## src/rtl/ram_port_arbiter_if.sv

```systemverilog
// ram_port_arbiter_if: bundles the cache-side request/response signals and the shared RAM port
// signals seen by ram_port_arbiter.
//   slave  modport - used by the arbiter (takes requests and RAM status, drives RAM and stalls)
//   master modport - used by the environment (cache controllers plus RAM model)
// Packed per-requester vectors: requester i occupies [i*W +: W].
interface ram_port_arbiter_if #(
    parameter int unsigned NREQ   = 4,
    parameter int unsigned ADDR_W = 32,
    parameter int unsigned DATA_W = 32
);
    localparam int unsigned ID_W = $clog2(NREQ);

    // Cache side
    logic [NREQ-1:0]        req_ren;
    logic [NREQ-1:0]        req_wen;
    logic [NREQ-1:0]        req_lock;
    logic [NREQ*ADDR_W-1:0] req_addr;
    logic [NREQ*DATA_W-1:0] req_store;
    logic [NREQ-1:0]        req_wait;
    logic [NREQ*DATA_W-1:0] req_load;
    logic [NREQ-1:0]        req_err;

    // RAM side
    logic                   ramREN;
    logic                   ramWEN;
    logic [ADDR_W-1:0]      ramaddr;
    logic [DATA_W-1:0]      ramstore;
    logic [DATA_W-1:0]      ramload;
    logic [1:0]             ramstate;

    // Status
    logic [ID_W-1:0]        grant_id;
    logic                   busy;

    modport slave (
        input  req_ren, req_wen, req_lock, req_addr, req_store, ramload, ramstate,
        output req_wait, req_load, req_err, ramREN, ramWEN, ramaddr, ramstore, grant_id, busy
    );

    modport master (
        output req_ren, req_wen, req_lock, req_addr, req_store, ramload, ramstate,
        input  req_wait, req_load, req_err, ramREN, ramWEN, ramaddr, ramstore, grant_id, busy
    );
endinterface

```

## src/rtl/ram_port_arbiter.sv

```systemverilog
// ram_port_arbiter: round-robin sharing of one RAM port among NREQ cache requesters.
// IDLE picks the first pending requester at or after the rr pointer (one grant cycle, RAM
// enables low). ACTIVE forwards the owner's request to RAM combinationally until ACCESS
// (completion), ERROR / watchdog expiry (abort with req_err pulse) or the owner dropping its
// request. A held req_lock keeps ownership across consecutive completions.
// Ports:
//   CLK  - clock, rising edge
//   nRST - asynchronous active-low reset
//   bus  - ram_port_arbiter_if.slave: per-requester ren/wen/lock/addr/store in, wait/load/err
//          out; RAM REN/WEN/addr/store out, load/state in; grant_id and busy status out
module ram_port_arbiter #(
    parameter int unsigned NREQ    = 4,
    parameter int unsigned ADDR_W  = 32,
    parameter int unsigned DATA_W  = 32,
    parameter int unsigned TIMEOUT = 64
) (
    input logic               CLK,
    input logic               nRST,
    ram_port_arbiter_if.slave bus
);
    localparam int unsigned     ID_W       = $clog2(NREQ);
    localparam int unsigned     WD_W       = $clog2(TIMEOUT);
    localparam logic [1:0]      RAM_ACCESS = 2'd2;
    localparam logic [1:0]      RAM_ERROR  = 2'd3;
    localparam logic [WD_W-1:0] WD_LAST    = WD_W'(TIMEOUT - 1);
    localparam logic [ID_W-1:0] ID_LAST    = ID_W'(NREQ - 1);

    typedef enum logic {IDLE, ACTIVE} state_e;

    state_e          state_q;
    logic [ID_W-1:0] ptr_q;
    logic [ID_W-1:0] owner_q;
    logic [WD_W-1:0] wdog_q;

    logic [NREQ-1:0]        pending;
    logic [ID_W-1:0]        pick;
    logic                   pick_found;
    logic [ID_W-1:0]        owner_inc;
    int                     cand;
    logic                   own_ren, own_wen, own_lock;
    logic [ADDR_W-1:0]      own_addr;
    logic [DATA_W-1:0]      own_store;
    logic                   active, access, abort, dropped;
    logic [NREQ-1:0]        wait_vec, err_vec;
    logic [NREQ*DATA_W-1:0] load_vec;

    assign pending = bus.req_ren | bus.req_wen;

    // Scan offsets from high to low so the smallest offset from the pointer wins.
    always_comb begin
        pick       = '0;
        pick_found = 1'b0;
        cand       = 0;
        for (int i = int'(NREQ) - 1; i >= 0; i--) begin
            cand = int'(ptr_q) + i;
            if (cand >= int'(NREQ)) cand = cand - int'(NREQ);
            if (pending[cand]) begin
                pick       = ID_W'(cand);
                pick_found = 1'b1;
            end
        end
    end

    // Owner's request fields.
    always_comb begin
        own_ren   = 1'b0;
        own_wen   = 1'b0;
        own_lock  = 1'b0;
        own_addr  = '0;
        own_store = '0;
        for (int i = 0; i < int'(NREQ); i++) begin
            if (owner_q == ID_W'(i)) begin
                own_ren   = bus.req_ren[i];
                own_wen   = bus.req_wen[i];
                own_lock  = bus.req_lock[i];
                own_addr  = bus.req_addr[i*ADDR_W +: ADDR_W];
                own_store = bus.req_store[i*DATA_W +: DATA_W];
            end
        end
    end

    assign owner_inc = (owner_q == ID_LAST) ? '0 : owner_q + 1'b1;

    assign active  = (state_q == ACTIVE);
    assign access  = active && (bus.ramstate == RAM_ACCESS);
    assign dropped = active && !own_ren && !own_wen;
    // ACCESS beats abort; an owner that has already left gets no error pulse.
    assign abort   = active && !access && !dropped &&
                     ((bus.ramstate == RAM_ERROR) || (wdog_q == WD_LAST));

    assign bus.ramWEN   = active & own_wen;
    assign bus.ramREN   = active & own_ren & ~own_wen;
    assign bus.ramaddr  = active ? own_addr : '0;
    assign bus.ramstore = (active && own_wen) ? own_store : '0;
    assign bus.grant_id = owner_q;
    assign bus.busy     = active;

    always_comb begin
        wait_vec = '1;
        err_vec  = '0;
        load_vec = '0;
        for (int i = 0; i < int'(NREQ); i++) begin
            if (owner_q == ID_W'(i)) begin
                wait_vec[i]                  = ~access;
                err_vec[i]                   = abort;
                load_vec[i*DATA_W +: DATA_W] = active ? bus.ramload : '0;
            end
        end
    end

    assign bus.req_wait = wait_vec;
    assign bus.req_err  = err_vec;
    assign bus.req_load = load_vec;

    always_ff @(posedge CLK or negedge nRST) begin
        if (!nRST) begin
            state_q <= IDLE;
            ptr_q   <= '0;
            owner_q <= '0;
            wdog_q  <= '0;
        end else begin
            unique case (state_q)
                IDLE: begin
                    if (pick_found) begin
                        owner_q <= pick;
                        wdog_q  <= '0;
                        state_q <= ACTIVE;
                    end
                end
                ACTIVE: begin
                    if (access && own_lock && (own_ren || own_wen)) begin
                        // Locked burst: keep the port, restart the watchdog for the next word.
                        wdog_q <= '0;
                    end else if (access || abort || dropped) begin
                        state_q <= IDLE;
                        ptr_q   <= owner_inc;
                        wdog_q  <= '0;
                    end else begin
                        wdog_q <= wdog_q + 1'b1;
                    end
                end
                default: state_q <= IDLE;
            endcase
        end
    end
endmodule

```

## src/flat_wrapper.sv

```systemverilog
// flat-port wrapper written by rule: the top's interface ports become plain ports
module ram_port_arbiter_flat 
#(
    parameter int unsigned NREQ    = 4,
    parameter int unsigned ADDR_W  = 32,
    parameter int unsigned DATA_W  = 32,
    parameter int unsigned TIMEOUT = 64
)
  (CLK, nRST, bus_req_ren, bus_req_wen, bus_req_lock, bus_req_addr, bus_req_store, bus_ramload, bus_ramstate, bus_req_wait, bus_req_load, bus_req_err, bus_ramREN, bus_ramWEN, bus_ramaddr, bus_ramstore, bus_grant_id, bus_busy);
  ram_port_arbiter_if #(.NREQ(NREQ), .ADDR_W(ADDR_W), .DATA_W(DATA_W)) bus_i ();
  input logic CLK;
  input logic nRST;
  input wire logic [$bits(bus_i.req_ren)-1:0] bus_req_ren;
  input wire logic [$bits(bus_i.req_wen)-1:0] bus_req_wen;
  input wire logic [$bits(bus_i.req_lock)-1:0] bus_req_lock;
  input wire logic [$bits(bus_i.req_addr)-1:0] bus_req_addr;
  input wire logic [$bits(bus_i.req_store)-1:0] bus_req_store;
  input wire logic [$bits(bus_i.ramload)-1:0] bus_ramload;
  input wire logic [$bits(bus_i.ramstate)-1:0] bus_ramstate;
  output wire logic [$bits(bus_i.req_wait)-1:0] bus_req_wait;
  output wire logic [$bits(bus_i.req_load)-1:0] bus_req_load;
  output wire logic [$bits(bus_i.req_err)-1:0] bus_req_err;
  output wire logic [$bits(bus_i.ramREN)-1:0] bus_ramREN;
  output wire logic [$bits(bus_i.ramWEN)-1:0] bus_ramWEN;
  output wire logic [$bits(bus_i.ramaddr)-1:0] bus_ramaddr;
  output wire logic [$bits(bus_i.ramstore)-1:0] bus_ramstore;
  output wire logic [$bits(bus_i.grant_id)-1:0] bus_grant_id;
  output wire logic [$bits(bus_i.busy)-1:0] bus_busy;
  assign bus_i.req_ren = bus_req_ren;
  assign bus_i.req_wen = bus_req_wen;
  assign bus_i.req_lock = bus_req_lock;
  assign bus_i.req_addr = bus_req_addr;
  assign bus_i.req_store = bus_req_store;
  assign bus_i.ramload = bus_ramload;
  assign bus_i.ramstate = bus_ramstate;
  assign bus_req_wait = bus_i.req_wait;
  assign bus_req_load = bus_i.req_load;
  assign bus_req_err = bus_i.req_err;
  assign bus_ramREN = bus_i.ramREN;
  assign bus_ramWEN = bus_i.ramWEN;
  assign bus_ramaddr = bus_i.ramaddr;
  assign bus_ramstore = bus_i.ramstore;
  assign bus_grant_id = bus_i.grant_id;
  assign bus_busy = bus_i.busy;
  ram_port_arbiter #(.NREQ(NREQ), .ADDR_W(ADDR_W), .DATA_W(DATA_W), .TIMEOUT(TIMEOUT)) u_core (.CLK(CLK), .nRST(nRST), .bus(bus_i));
endmodule
```

## config.mk

```make
export PLATFORM = ihp-sg13g2
export DESIGN_NAME = ram_port_arbiter_flat
export DESIGN_NICKNAME = d
export VERILOG_FILES = /design/src/rtl/ram_port_arbiter_if.sv /design/src/rtl/ram_port_arbiter.sv /design/src/flat_wrapper.sv
export SDC_FILE = /design/constraint.sdc
export NUM_CORES = 1
export LEC_CHECK = 0
export BUFFER_PORTS_ARGS = -buffer_cell sg13g2_buf_4
export CORE_MARGIN = 24
export CORE_UTILIZATION = 25
export DETAILED_ROUTE_END_ITERATION = 8
export SLEW_MARGIN = 20
export SYNTH_ARGS = -nofsm -noshare
export SYNTH_HDL_FRONTEND = slang
export SYNTH_SLANG_ARGS = --single-unit
```

## constraint.sdc

```tcl
create_clock -name CLK -period 1.95 [get_ports CLK]
set_clock_uncertainty 0.1 [all_clocks]
set_input_delay 0 -clock CLK [delete_from_list [all_inputs] [get_ports CLK]]
set_output_delay 0 -clock CLK [all_outputs]
set_load 0.01 [all_outputs]
```

==> metrics.txt <==
status finished clean; hold violation count in the final report 0; buffers added on ports approximately 510; detail-routed net length per standard cell 42.1 µm; via density per instance 5.40; Crit path required time 1.85 ns; Metal3 WL post-DR ~19000 µm; CTS tree built; top-count cell post-synth nor2_1; register bit count reported by yosys 11; capturing element type of the critical path output pin; nets@finish roughly 1300; chip height just over 200 µm; largest net degree at the start of global routing 9; routability cong. 0.712; clk slew on worst S/H paths around 0.03 ns; sequential cell area fraction in the yosys report 0.0871; dominant register cell in the synthesized netlist dfrbpq_1; TritonCTS buffer count 3; overall via count from detail_route roughly 5200; setup violators final 0; Cell Pwr Density 475 mW/mm²; Sequential Area around 540 µm²; Slew Limit Fails 0; via count of the first global-routing pass 5661; critical path startpoint u_core.bus.grant_id[0]; combined area of all synthesized cells 0.00618 mm²; biggest fanout along the worst timing path 8; number of sinks handled by clock tree synthesis 11; number of antenna repair diodes 0; routed length on Metal4 between 600 and 700 µm; floorplan core area between 0.02 and 0.025 mm²; DRC marker count from the first detailed-route iteration 279; top cell types by occurrence after synthesis nor2_1 (139), mux4_1 (66), and2_1 (39), nand2_1 (39), nor2b_1 (34); yosys synthesis warning count 1; Crit Path Class flip-flop to output pin; number of H-tree branching levels 1; LEAKAGE between 700 and 800 nW; pins over their fanout limit 0; Total Routed Length approximately 41000 µm; Placement Rows 40; crit start category flip-flop; start point of the worst min-delay path bus_ramstate[1]; top cell type's share of synthesized area 0.407; All-Layer GR Usage 0.123; type of the worst min-delay path input port to flip-flop; worst slew margin relative to its limit 0.835; antenna violations before repair 0; Clock Tree Buf Depth 2; FMAX between 0.5 and 0.6 GHz; startpoint of the worst register-to-register path u_core.bus.grant_id[0]; ratio of cells with drive above 1 in the final layout 0.535; Fin Setup TNS 0 ns; tap cells 0; Congestion Overflow GR 0; Netlist cell types 29; arrival time reported for the critical path endpoint approximately 1.6 ns; first-pass GRT wire length approximately 54000 µm; Metal2 Routed Length around 21000 µm; Root Driver buf_8; Skew-Pair Late Insertion Delay roughly 0.13 ns; Final Critical Period between 1.5 and 2 ns; number of cells produced by synthesis 440; layout filler cell count between 1000 and 1500; peak ir drop on the vdd network between 15 and 20 mV; main area contributors after synthesis mux4_1 (41%), nor2_1 (16%), dfrbpq_1 (8.7%), and2_1 (5.7%), nor2b_1 (5.0%); die outline area roughly 0.042 mm²; DR pass1 iterations 4; Post-Syn Area per Cell roughly 14 µm²; Starting Density 0.261; die width around 200 µm; portion of the clock cycle consumed by the worst path in the final layout 0.857; post-detail-place hpwl ~38000 µm; area of combinational cells with multiple inputs roughly 0.0051 mm²; area added between synthesis and finish 121%; actual slew at the worst max-slew pin 0.415 ns; post-synthesis net count ~740; Detail Route Antenna Nets 0; total power of the final layout approximately 0.0065 W; Residual DRC 0; unrepaired setup endpoints after global routing false; max-cap violations 0; Synth area leader mux4_1; count of boundary I/O pins about 510
-- critical path: stages (launching register included) --
cell	delay, ns
dfrbpq_1	0.29
buf_1	0.19
buf_1	0.16
buf_1	0.31
mux4_1	0.32
nor2b_1	0.08
buf_4	0.09
-- per-stage QoR --
step | setup WS, ns | utilization | area (µm²) | hold slack (ns) | std cells
floorplan | 0.747 | - | 6180 | -0.00299 | 440
global placement | 0.446 | 0.571 | 13600 | 0.0957 | 965
detailed placement | 0.406 | 0.571 | 13600 | 0.0966 | 965
CTS | 0.258 | 0.575 | 13600 | 0.0996 | 970
global route | 0.169 | 0.575 | 13600 | 0.130 | 970
finish | 0.278 | 0.575 | 13600 | 0.103 | 970
-- layout make-up --
cell class,instances,share of cell area
repair buffers,573,0.576
flip-flops and latches,11,0.0395
clock inverters,1,0.000399
multi-input cells,377,0.377
inverters,5,0.00199
clock buffers,3,0.00518
-- final timing paths --
path / to / slack [ns] / cells after the start
setup / recovery: bus_ramstore[16] / 0.28 / 6
max in group asynchronous: u_core.wdog_q[4] / 1.12 / 3
setup reg to reg: u_core.wdog_q[4] / 0.52 / 5
hold / removal: u_core.wdog_q[5] / 0.10 / 5
hold reg to reg: u_core.wdog_q[5] / 0.22 / 1
min in group asynchronous: u_core.wdog_q[2] / 0.35 / 2
-- placed cells by master, fill, tap and decap left out --
master	Yosys	routed
nand2_2	1	1
nor2b_1	34	34
mux2_1	4	4
nand3b_1	2	2
and3_1	4	4
a21o_1	5	5
nor3_2	1	1
nand3_1	3	3
nand2_1	39	39
and4_1	1	1
or2_1	5	5
buf_8	4	3
nand4_1	1	1
a21o_2	1	1
buf_4	7	508
nor3_1	3	3
nand2b_1	7	7
mux4_1	66	66
dlygate4sd3_1	0	1
xor2_1	2	2
buf_1	26	59
nor4_1	2	2
buf_2	10	5
a221oi_1	3	3
dfrbpq_1	11	11
a21oi_1	3	3
nor2_1	139	139
o21ai_1	12	12
and2_1	39	39
inv_1	5	6
-- per-layer routing --
metal,share of wire,GRT usage,up-vias
Metal1,-,-,2662
Metal2,0.52,0.292,2489
Metal3,0.47,0.205,91
Metal5,0,0,-
Metal4,0.016,0.00272,0
-- flip-flops by register name, indices dropped and copies added, names as in the netlist --
signal and cells:
u_core.bus.busy 1, u_core.bus.grant_id 2, u_core.ptr_q 2, u_core.wdog_q 6
-- power breakdown --
group | switching, W | total (W) | internal, W
Sequential | 0.0000570 | 0.000453 | 0.000396
Clock | 0.0000638 | 0.000179 | 0.000115
Combinational | 0.00247 | 0.00584 | 0.00338
Total | 0.00259 | 0.00648 | 0.00389
-- logic make-up after synthesis --
kind of cell | after synthesis | synth area share
AND/OR/NAND/NOR | 281 | 0.367
multiplexers | 70 | 0.418
buffers and inverters | 52 | 0.0813
AO/OA/AOI/OAI | 24 | 0.0417
flip-flops | 11 | 0.0871
XOR/XNOR | 2 | 0.00469
-- timing repair --
action	CTS	global route
setup buffers	0	0
endpoints found under the hold margin	4	0
hold buffers	1	0
resized for setup	0	0
(Power assumes the default switching activity.)
